`src/rtl/regfile_bubble_sorter.sv`:
```
// In-place bubble sorter driving the read and write ports of a register file.
// One adjacent pair is compared per step; a clean pass ends the sort early.
module regfile_bubble_sorter #(
    parameter int DEPTH  = 16,
    parameter int DATA_W = 8,
    parameter int ADDR_W = 4,
    parameter int ASCEND = 1,
    parameter int CNT_W  = 8
) (
    input  logic              Clk,
    input  logic              Rst,
    input  logic              Start,
    output logic              Busy,
    output logic              Done,
    output logic [CNT_W-1:0]  Swap_Count,
    output logic [ADDR_W-1:0] R_Addr,
    output logic              R_en,
    input  logic [DATA_W-1:0] R_Data,
    output logic [ADDR_W-1:0] W_Addr,
    output logic              W_en,
    output logic [DATA_W-1:0] W_Data
);

    typedef enum logic [2:0] {
        IDLE, RD_A, RD_B, CMP, WR_A, WR_B, NEXT, DONE
    } state_t;

    localparam logic [ADDR_W-1:0] LAST_PASS = ADDR_W'(DEPTH - 2);

    state_t            r_state;
    state_t            w_nextState;
    logic [DATA_W-1:0] r_a;
    logic [DATA_W-1:0] r_b;
    logic [ADDR_W-1:0] r_i;
    logic [ADDR_W-1:0] r_pass;
    logic              r_swapped;
    logic [CNT_W-1:0]  r_swapCnt;

    logic [ADDR_W-1:0] w_lastI;
    logic              w_atLast;
    logic              w_finish;
    logic              w_swap;

    // The inner loop shrinks by one each pass: the tail is already in place.
    assign w_lastI  = LAST_PASS - r_pass;
    assign w_atLast = (r_i == w_lastI);
    assign w_finish = w_atLast && (!r_swapped || (r_pass == LAST_PASS));
    assign w_swap   = (ASCEND != 0) ? (r_a > r_b) : (r_a < r_b);

    always_ff @(posedge Clk or negedge Rst) begin
        if (!Rst) begin
            r_state <= IDLE;
        end else begin
            r_state <= w_nextState;
        end
    end

    always_comb begin
        w_nextState = r_state;
        case (r_state)
            IDLE:    if (Start) w_nextState = RD_A;
            RD_A:    w_nextState = RD_B;
            RD_B:    w_nextState = CMP;
            CMP:     w_nextState = w_swap ? WR_A : NEXT;
            WR_A:    w_nextState = WR_B;
            WR_B:    w_nextState = NEXT;
            NEXT:    w_nextState = w_finish ? DONE : RD_A;
            DONE:    w_nextState = IDLE;
            default: w_nextState = IDLE;
        endcase
    end

    always_ff @(posedge Clk or negedge Rst) begin
        if (!Rst) begin
            r_a       <= '0;
            r_b       <= '0;
            r_i       <= '0;
            r_pass    <= '0;
            r_swapped <= 1'b0;
            r_swapCnt <= '0;
        end else begin
            case (r_state)
                IDLE: begin
                    if (Start) begin
                        r_i       <= '0;
                        r_pass    <= '0;
                        r_swapped <= 1'b0;
                        r_swapCnt <= '0;
                    end
                end
                RD_A: r_a <= R_Data;
                RD_B: r_b <= R_Data;
                WR_B: begin
                    r_swapped <= 1'b1;
                    if (r_swapCnt != '1) r_swapCnt <= r_swapCnt + CNT_W'(1);
                end
                NEXT: begin
                    if (!w_atLast) begin
                        r_i <= r_i + ADDR_W'(1);
                    end else if (!w_finish) begin
                        r_pass    <= r_pass + ADDR_W'(1);
                        r_i       <= '0;
                        r_swapped <= 1'b0;
                    end
                end
                default: ;
            endcase
        end
    end

    // Port decode depends only on the registered state and datapath registers.
    always_comb begin
        R_en   = 1'b0;
        R_Addr = '0;
        W_en   = 1'b0;
        W_Addr = '0;
        W_Data = '0;
        case (r_state)
            RD_A: begin R_en = 1'b1; R_Addr = r_i; end
            RD_B: begin R_en = 1'b1; R_Addr = r_i + ADDR_W'(1); end
            WR_A: begin W_en = 1'b1; W_Addr = r_i; W_Data = r_b; end
            WR_B: begin W_en = 1'b1; W_Addr = r_i + ADDR_W'(1); W_Data = r_a; end
            default: ;
        endcase
    end

    assign Busy       = (r_state != IDLE);
    assign Done       = (r_state == DONE);
    assign Swap_Count = r_swapCnt;

endmodule

```
`config.mk`:
```
export PLATFORM = ihp-sg13g2
export DESIGN_NAME = regfile_bubble_sorter
export DESIGN_NICKNAME = d
export VERILOG_FILES = /design/src/rtl/regfile_bubble_sorter.sv
export SDC_FILE = /design/constraint.sdc
export NUM_CORES = 1
export LEC_CHECK = 0
export BUFFER_PORTS_ARGS = -buffer_cell sg13g2_buf_2
export CAP_MARGIN = 25
export CORE_MARGIN = 30
export CORE_UTILIZATION = 62
export DETAILED_ROUTE_END_ITERATION = 8
export PLACE_DENSITY = 0.88
export SKIP_CTS_REPAIR_TIMING = 1
export SYNTH_ARGS = -nofsm -noshare
export SYNTH_HDL_FRONTEND = slang
export SYNTH_SLANG_ARGS = --single-unit
```
`constraint.sdc`:
```
create_clock -name Clk -period 2.3 [get_ports Clk]
set_clock_uncertainty 0.1 [all_clocks]
set_input_delay 0.23 -clock Clk [delete_from_list [all_inputs] [get_ports Clk]]
set_output_delay 0.23 -clock Clk [all_outputs]
set_load 0.02 [all_outputs]
```
* Word-level counts from Yosys, hierarchy flattened
Index checks and enable logic that the tools add are counted.
Word-level totals: register bits 36, input bits 11, output and inout port bits 28, logic and storage cells 64
Cells by class: $add $sub $neg 4, magnitude comparators 1, equality and inequality tests 15, muxes and demuxes 23, reduce and logical (&&, ||, !) cells 14
Operators with widths (count):
- case mux 4 bit (2 select lines) | 4
- case mux 8 bit (2 select lines) | 2
- case mux 3 bit (8 select lines) | 1
- 2-to-1 mux 4 bit | 5
- 2-to-1 mux 8 bit | 2
- equality test 3 bit (second input constant) | 4
- adder 4 x 1 -> 4 bit (second input constant) | 2
- adder 8 x 1 -> 8 bit (second input constant) | 1
- greater-than comparator 8 bit | 1
- inequality test 2 bit (second input constant) | 4
- inequality test 8 bit (second input constant) | 1
- AND reduction 4 bit | 2
- equality test 3 x 2 -> 1 bit (second input constant) | 2
- 2-to-1 mux 3 bit | 2
- AND reduction 3 bit | 2
- nonzero test 3 bit | 2
- 2-to-1 mux 1 bit | 5
- equality test 4 bit | 1
- equality test 4 bit (second input constant) | 1
- nonzero test 2 bit | 2
- OR reduction 2 bit | 2
- subtractor 4 bit (first input constant) | 1
- equality test 3 x 1 -> 1 bit (second input constant) | 1
- logical NOT 3 bit | 1
- 6 further kinds | 6

* Depth between registers and ports, before layout
Gate-level depths: netlist (run 1).
depth in word-level cells 6, gate-level depth with buffers 8, depth with buffers taken out 6

* Worst setup path before layout (run 1)
No wires, ideal clock.
kind reg2out, start register r_state[0], end output R_Addr[0], data arrival time 1.054 ns, required time 1.970 ns, path slack 0.916 ns, cell stages (with the launch flop) 7, buffers on the path 3, cells stage by stage dfrbpq_1 > buf_2 > inv_1 > buf_2 > nor3_2 > buf_1 > a21o_1
On the way: cells in the longest elaborated chain, start to end 2, elaborated cells on any way between the ends 3, those cells by class 2 x eq/ne; 1 x mux
RTL lines:
- from (decl) | line 30 | state_t r_state;
- from (signal assigned) | line 54 | r_state <= w_nextState;
- equality test 3 x 2 -> 1 bit / equality test 3 x 1 -> 1 bit (equally long branches) | line 118 | case (r_state)
- case mux 4 bit (2 select lines) (*) | line 118
- to (decl) | line 16 | output logic [ADDR_W-1:0] R_Addr,
Every way passes the cells marked *; elsewhere a longest branch is shown, timed or not.

* Final worst setup path (run 1)
start register r_state[0], end output R_en
On the way: cells in the longest elaborated chain, start to end 3, elaborated cells on any way between the ends 4, those cells by class 2 x eq/ne; 1 x mux; 1 x reduce/logical
RTL lines:
- equality test 3 x 2 -> 1 bit / equality test 3 x 1 -> 1 bit (equally long branches) | line 118
- OR reduction 2 bit (no line) (*)
- 2-to-1 mux 1 bit (*) | line 118
- to (decl) | line 17 | output logic R_en,
Marked as above.

==> results of run 1 <==
[cell families (layout without fill, tap and decap cells)]
| group | count (synthesis) | after routing | share of synthesized area, % |
|---|---|---|---|
| and+or+nand+nor | 113 | 113 | 24.0 |
| AOI/OAI and AO/OA | 48 | 48 | 11.9 |
| xor gates and xnor gates | 20 | 20 | 7.12 |
| muxes | 17 | 17 | 7.57 |
| buffers and inverters | 28 | 85 | 6.14 |
| DFF | 36 | 36 | 43.3 |
[synth_stat cells, types with 5 or more instances]
| cell type | number | share of area, % |
|---|---|---|
| nand3_1 | 5 | 1.1 |
| inv_1 | 14 | 1.9 |
| nor2_1 | 20 | 3.6 |
| xnor2_1 | 16 | 5.7 |
| and2_1 | 7 | 1.6 |
| nand2b_1 | 6 | 1.3 |
| nand4_1 | 7 | 1.9 |
| o21ai_1 | 22 | 4.9 |
| a21oi_1 | 12 | 2.7 |
| nor3_1 | 11 | 2.4 |
| a21o_1 | 6 | 1.9 |
| mux2_1 | 17 | 7.6 |
| dfrbpq_1 | 36 | 43 |
| nand2_1 | 40 | 7.1 |
| buf_1 | 8 | 1.4 |
[stage by stage]
stage	utilization, %	power [mW]	setup slack (ns)	instances
finish	71.0	2.59	0.505	319
global route	71.0	2.74	0.382	319
global placement	68.6	2.25	0.781	306
detailed placement	68.6	2.30	0.707	306
floorplan	-	2.03	0.916	262
CTS	71.0	2.59	0.516	319
[routing by layer]
layer   vias up  wire length, um
Metal4        0              150
Metal2      893             4240
Metal3       44             3540
Metal1     1037                -
Metal5        -                0
[state kept, by name, summed over array words and instances (netlist names)]
signal      count
Swap_Count      8
r_a             8
r_b             8
r_i             4
r_pass          4
r_state         3
r_swapped       1
[cell type report]
type | count | area, um2
multi-input cells | 198 | 2060
fillers | 306 | 1860
flip-flops and latches | 36 | 1760
repair buffers | 58 | 490
clock buffers | 9 | 131
inverters | 14 | 76.2
clock inverters | 4 | 21.8
[path summary, 6_finish.rpt]
check | start | endpoint | slack (ns) | depth (start not counted)
worst max-delay path | r_state[0] | R_en | 0.50 | 7
worst min-delay path | Start | Swap_Count[6] | 0.08 | 2
worst max register to register | r_state[0] | r_state[1] | 0.68 | 9
worst min register to register | Swap_Count[6] | Swap_Count[6] | 0.21 | 2
max in group asynchronous | Rst | r_a[5] | 1.47 | 3
min in group asynchronous | Rst | Swap_Count[7] | 0.13 | 1
[report_power, final]
part | total [mW] | switching [mW] | internal (mW)
Combinational | 0.964 | 0.540 | 0.424
Clock | 0.289 | 0.141 | 0.148
Sequential | 1.33 | 0.169 | 1.16
Total | 2.59 | 0.850 | 1.74
==> qor.csv, run 1 <==
metric,value,unit
ir_drop,9750,uV
dieArea,19900,um2
drc_errors,0,
area_growth,11.5,%
grt_pass1_vias,1993,
fp.dieH,141,um
end_kind,primary output,
hpwl,6.34,mm
fmax,0.557,GHz
rsz0062_at_grt,no,
crit_family,buffers and inverters,
dr.first_iter.drc_count,150,
tns,0,ns
start_util,63.7,%
crit_required,1.97,ns
fin_crit_sh,78.1,%
rows,21,
place_area,4390,um2
final_common_cell,nand2_1,
taps,0,
antenna_found_initial,0,
syn_inst,262,
netlist_area,4080,um2
portBuffers,38,
synth_cell_type_count,30,
cts_buffer_depth,2,
final_area,4540,um2
synthFlopType,dfrbpq_1,
synth_seq_cells,36,
metal2_usage,14.4,%
cpMaxStageDelayCell,nor2_1,
tightest_slew,0.300,ns
syn_nets,273,
timing.hold.ws,0.0776,ns
antennaDiodeCount,0,
critPathMaxStageDelay,0.20,ns
worstPathArrival,1.47,ns
setup_violations,0,
maxCapViolations,0,
avgRoutedWirePerCell,24.9,um
via_per_inst,6.19,
cts_max_level,3,
grt_max_degree,9,
final_cell_mix,"40 x nand2_1, 38 x buf_2, 36 x dfrbpq_1",
min_period,1.80,ns
startpoint_type,register,
path_max_fanout,6,
ctsRootBufferMaster,buf_4,
die_w,141,um
status,"finished, final reports clean",
path_cells,inv_1 -> buf_1 -> nand2_1 -> nor2_1 -> buf_1 -> or2_1 -> buf_2,
p_leak,140,nW
drv_fanout,0,
busiest_layer,Metal2,
via_count,1974,
worstSetupPathType,register to primary output,
grt_util_metal4,0,%
final_antenna_net_count,0,
grtUsageTotal,5.57,%
clock_latency,0.22,ns
tritoncts,done,
grt_pass1_wl,12.7,mm
syn_avg_cell_area,15.6,um2
gp_congestion,0.504,
drv_slew,0,
path_clk_slew,0.04,ns
core_region_area,6400,um2
crit_buf_inv,4,
pin_count,39,
final_nets,328,
slew_headroom,88.0,%
clock_sinks,36,
cts_buffers,9,
powerDensity,569,nW/um2
drive_gt1_share,16.0,%
min_path_type,input pin to register,
use_metal3,8.57,%
critPathMostFrequentCell,buf_1,
routed_wirelength,7.93,mm
grt.overflow.total,0,
first_pass_iters,4,
hold_viol,0,
synth_seq_area_share,43.3,%
yosysWarnings,1,
Power figures use the tool's default switching activity.
==> run 2: changes to the inputs <==
--- a/config.mk
+++ b/config.mk
@@ -5,12 +5,13 @@
 export SDC_FILE = /design/constraint.sdc
 export NUM_CORES = 1
 export LEC_CHECK = 0
+export ABC_AREA = 1
 export BUFFER_PORTS_ARGS = -buffer_cell sg13g2_buf_2
 export CAP_MARGIN = 25
 export CORE_MARGIN = 30
-export CORE_UTILIZATION = 62
+export CORE_UTILIZATION = 57
 export DETAILED_ROUTE_END_ITERATION = 8
-export PLACE_DENSITY = 0.88
+export PLACE_DENSITY = 0.82
 export SKIP_CTS_REPAIR_TIMING = 1
 export SYNTH_ARGS = -nofsm -noshare
 export SYNTH_HDL_FRONTEND = slang
==> constraint.sdc (replaced) <==
create_clock -name Clk -period 1.74 [get_ports Clk]
set_clock_uncertainty 0.1 [all_clocks]
set_input_delay 0.174 -clock Clk [delete_from_list [all_inputs] [get_ports Clk]]
set_output_delay 0.174 -clock Clk [all_outputs]
set_load 0.02 [all_outputs]
==> run 2 against run 1 <==
  * Die area grew 1.6%
  * Routed wire length shrank 8.4%
  * Critical path depth grew 1
  * Clock power grew 30%
  * Global-route usage shrank 0.60 points
  * Cell count grew 6.6%
  * Area after synthesis shrank 5.6%
  * Largest cell class unchanged
==> qor.csv, run 2 <==
metric,value,unit
path_cells,inv_2 -> nor2_1 -> inv_1 -> nor2_1 -> buf_1 -> nand2_1 -> o21ai_1 -> buf_2,
crit_required,1.47,ns
end_kind,primary output,
maxCapViolations,0,
area_growth,13.2,%
grtUsageTotal,4.97,%
clock_latency,0.22,ns
pin_count,39,
hpwl,5.98,mm
rsz0062_at_grt,no,
gp_congestion,0.534,
path_clk_slew,0.04,ns
syn_avg_cell_area,13.6,um2
synth_seq_area_share,45.8,%
taps,0,
final_common_cell,nand2_1,
grt_util_metal4,0,%
die_w,142,um
cts_buffers,9,
status,"finished, final reports clean",
antenna_found_initial,0,
yosysWarnings,1,
drc_errors,0,
use_metal3,7.95,%
tritoncts,done,
crit_family,buffers and inverters,
drive_gt1_share,18.8,%
min_path_cells,3,
synth_common_cells,"73 x nand2_1, 39 x inv_1, 36 x dfrbpq_1",
min_path_type,input pin to register,
via_per_inst,5.64,
startpoint_type,register,
final_antenna_net_count,0,
syn_inst,284,
ff2ff_path_depth,9,
grt.overflow.total,0,
ir_drop,12800,uV
avgRoutedWirePerCell,21.4,um
fp.dieH,142,um
rows,21,
hold_viol,0,
critPathMostFrequentCell,nor2_1,
powerDensity,768,nW/um2
path_max_fanout,8,
tightest_slew,0.230,ns
crit_buf_inv,4,
drv_fanout,0,
core_region_area,6480,um2
grt_max_degree,9,
synth_top_area_cell,dfrbpq_1,
portBuffers,38,
place_area,4200,um2
synth_top_area_share,45.8,%
tns,0,ns
synth.area.top_cells,"dfrbpq_1 46%, nand2_1 14%, o21ai_1 8.3%, inv_1 5.5%, nor2_1 3.8%",
fmax,0.633,GHz
slew_headroom,90.8,%
fin_crit_sh,90.8,%
antennaDiodeCount,0,
clock_sinks,36,
cts_max_level,3,
grt_pass1_vias,1856,
cts_buffer_depth,2,
netlist_area,3850,um2
routed_wirelength,7.26,mm
worstSetupPathType,register to primary output,
p_leak,148,nW
post-route-util,67.3,%
metal2_usage,12.4,%
grt_pass1_wl,11.1,mm
cp.depth,8,
final_area,4360,um2
synth_most_common_cell,nand2_1,
final_cell_mix,"73 x nand2_1, 43 x inv_1, 39 x buf_2",
syn_nets,295,
cpMaxStageDelayCell,buf_1,
min_period,1.58,ns
timing.hold.ws,0.0214,ns
ctsRootBufferMaster,buf_4,
power.total,3.34,mW
synth_seq_cells,36,
final_nets,349,
dieArea,20200,um2
critPathMaxStageDelay,0.23,ns
via_count,1918,
first_pass_iters,4,
setup_violations,0,
worstPathArrival,1.31,ns
synthFlopType,dfrbpq_1,
dr.first_iter.drc_count,90,
busiest_layer,Metal2,
synth_cell_type_count,26,
drv_slew,0,
start_util,59.4,%
==> run 2: changes by cell type after synthesis, sizes merged, moves of 8 or more <==
| cell | change |
|---|---|
| nand3 | +8 |
| mux2 | -12 |
| inv | +27 |
| o21ai | +13 |
| nand2 | +37 |
| xnor2 | -13 |
==> run 2: cell type report <==
type / instances / area, um2
multi-input cells: 199 / 1770
clock buffers: 9 / 131
fillers: 360 / 2120
repair buffers: 51 / 441
clock inverters: 4 / 21.8
inverters: 41 / 227
flip-flops and latches: 36 / 1760
==> run 2: kinds of logic after synthesis <==
family	count (synthesis)	synth area share (%)
DFF	36	45.8
xor gates and xnor gates	6	2.26
muxes	5	2.36
buffers and inverters	49	8.11
AOI/OAI and AO/OA	47	11.3
and+or+nand+nor	141	30.2
==> run 2: routing by layer <==
metal	routed length, um	part of all wire [%]	vias up
Metal5	0	0	-
Metal4	150	2.1	0
Metal3	3330	46	31
Metal2	3790	52	844
Metal1	-	-	1043
==> run 2: final timing paths <==
kind	startpoint	endpoint	slack [ns]
min	R_Data[4]	r_b[4]	0.02
max	r_state[2]	W_Data[3]	0.16
max in group asynchronous	Rst	r_pass[1]	0.97
min reg2reg	r_swapped	r_swapped	0.20
max reg2reg	r_state[2]	Swap_Count[2]	0.33
min in group asynchronous	Rst	r_a[7]	0.10
==> run 2: report_power, final <==
part           internal, mW  switching [mW]
Clock                 0.196           0.181
Sequential             1.59           0.161
Combinational         0.459           0.762
Total                  2.24            1.10
==> run 2: stage by stage <==
stage	cells	setup WS, ns
2_1_floorplan	284	0.487
3_3_place_gp	327	0.405
3_5_place_dp	327	0.344
4_1_cts	340	0.142
5_1_grt	340	0.0114
6_report	340	0.160
==> run 2: worst min-delay path, stage by stage <==
cell and delay, ns:
buf_2 0.06, nand2_1 0.04, o21ai_1 0.04
==> run 3: changes to the inputs <==
--- a/config.mk
+++ b/config.mk
@@ -9,9 +9,9 @@
 export BUFFER_PORTS_ARGS = -buffer_cell sg13g2_buf_2
 export CAP_MARGIN = 25
 export CORE_MARGIN = 30
-export CORE_UTILIZATION = 57
+export CORE_UTILIZATION = 51
 export DETAILED_ROUTE_END_ITERATION = 8
-export PLACE_DENSITY = 0.82
+export PLACE_DENSITY = 0.77
 export SKIP_CTS_REPAIR_TIMING = 1
 export SYNTH_ARGS = -nofsm -noshare
 export SYNTH_HDL_FRONTEND = slang
==> constraint.sdc (replaced) <==
create_clock -name Clk -period 1.32 [get_ports Clk]
set_clock_uncertainty 0.1 [all_clocks]
set_input_delay 0.132 -clock Clk [delete_from_list [all_inputs] [get_ports Clk]]
set_output_delay 0.132 -clock Clk [all_outputs]
set_load 0.02 [all_outputs]
==> run 3 against run 2 <==
  * Highest routed layer unchanged
  * Sequential cell count stayed put
  * The run now ends with setup timing unresolved
  * Largest power group unchanged
  * Critical path type unchanged
  * Critical endpoint is now W_Addr[3]
  * Largest cell class unchanged
  * Clock power up 37%
  * Critical path depth grew 1
  * Sequential power rose by 33%
==> qor.csv, run 3 (same netlist as run 2, synthesis figures left out) <==
metric,value,unit
timing.hold.ws,0.00649,ns
final_common_cell,nand2_1,
first_pass_iters,4,
fillCellCount,399,
dr_wl_metal3,3.43,mm
final_cell_mix,"66 x nand2_1, 45 x buf_2, 41 x inv_1",
min_path_type,input pin to register,
routed_wirelength,7.79,mm
gp_congestion,0.516,
taps,0,
final_area,4770,um2
drc_errors,0,
worstSetupPathType,register to primary output,
rows,22,
p_leak,173,nW
drive_gt1_share,24.2,%
wl_metal2,4.16,mm
via_count,2072,
powerDensity,972,nW/um2
startpoint_type,register,
critPathMaxStageDelay,0.22,ns
cts_buffer_depth,2,
final_antenna_net_count,0,
ir_drop,8750,uV
tritoncts,done,
path_clk_slew,0.04,ns
power.total,4.64,mW
rsz0062_at_grt,yes,
crit_required,1.09,ns
cts_max_level,3,
tightest_slew,0.225,ns
drv_slew,0,
antenna_found_initial,0,
grt_pass1_wl,12.2,mm
fin_ws,-0.0221,ns
portBuffers,38,
path_max_fanout,5,
slew_headroom,91.0,%
worstPathArrival,1.11,ns
drv_fanout,0,
cpMaxStageDelayCell,dfrbpq_2,
clock_latency,0.22,ns
die_w,147,um
pin_count,39,
min_period,1.34,ns
grt_pass1_vias,2006,
post-route-util,66.4,%
path_cells,inv_4 -> nor2_2 -> inv_2 -> nor2_2 -> buf_2 -> buf_1 -> nand2_2 -> o21ai_1 -> buf_2,
hold_viol,0,
status,"finished, violations left",
via_per_inst,5.51,
hpwl,6.14,mm
clock_sinks,36,
multi_input_area,1810,um2
cts_buffers,9,
core_region_area,7190,um2
setup_violations,5,
end_kind,primary output,
regArea,1780,um2
grt_max_degree,9,
place_area,4310,um2
antennaDiodeCount,0,
grt.overflow.total,0,
final_nets,385,
dr.first_iter.drc_count,110,
area_growth,24.0,%
wl_metal4,196,um
ctsRootBufferMaster,buf_4,
fin_crit_sh,102,%
avgRoutedWirePerCell,20.7,um
dieArea,21600,um2
violations,setup timing,
fp.dieH,147,um
start_util,53.6,%
grtUsageTotal,4.93,%
fmax,0.745,GHz
maxCapViolations,0,
[run 3: changes by cell type in the layout (fill, tap and decap cells not counted)]
cell           previous run  this run
inv_4                     0         1
dlygate4sd3_1             0         7
nand2_1                  73        66
buf_1                    12        33
nor2_1                   20        17
buf_8                     0         1
inv_2                     2         3
dfrbpq_2                  0         7
dfrbpq_1                 36        29
nor2_2                    6         9
buf_4                     9        10
inv_1                    43        41
buf_2                    39        45
nand2_2                   6        13
[run 3: worst paths after layout]
kind	startpoint	to	slack [ns]	depth (start not counted)
setup reg to reg	r_state[0]	r_pass[1]	0.09	6
max in group asynchronous	Rst	r_b[4]	0.78	2
setup / recovery	r_state[2]	W_Addr[3]	-0.02	9
hold / removal	R_Data[1]	r_a[1]	0.006	3
min in group asynchronous	Rst	r_state[1]	0.05	1
hold reg to reg	r_swapped	r_swapped	0.19	2
[run 3: area by class of cell]
cell class | count | share of cell area (%)
flip-flops and latches | 36 | 37.2
repair buffers | 87 | 16.8
clock buffers | 9 | 2.74
inverters | 41 | 4.90
clock inverters | 4 | 0.456
multi-input cells | 199 | 37.9
[run 3: layer usage]
layer | global-route usage, % | vias up | share of wire, %
Metal1 | - | 1118 | -
Metal2 | 12.2 | 902 | 53
Metal3 | 7.97 | 52 | 44
Metal4 | 0 | 0 | 2.5
Metal5 | 0 | - | 0
[run 3: critical path, delay by kind of cell, from the launching register on]
kind,cells,cell delay (ns)
AND/OR/NAND/NOR,3,0.19
buffers and inverters,5,0.42
flip-flops,1,0.22
AO/OA/AOI/OAI,1,0.07
[run 3: metrics by stage]
stage	std cells	setup WS, ns	TNS, ns
finish	376	-0.0221	-0.0532
global placement	338	0.0906	0
detailed placement	338	0.0375	0
CTS	351	-0.141	-1.18
floorplan	284	0.109	0
global route	376	-0.103	-1.17
[run 3: power by group]
group	total [mW]	switching (mW)	internal, mW
sequential	2.32	0.224	2.10
combinational	1.80	1.07	0.731
clock	0.516	0.257	0.259
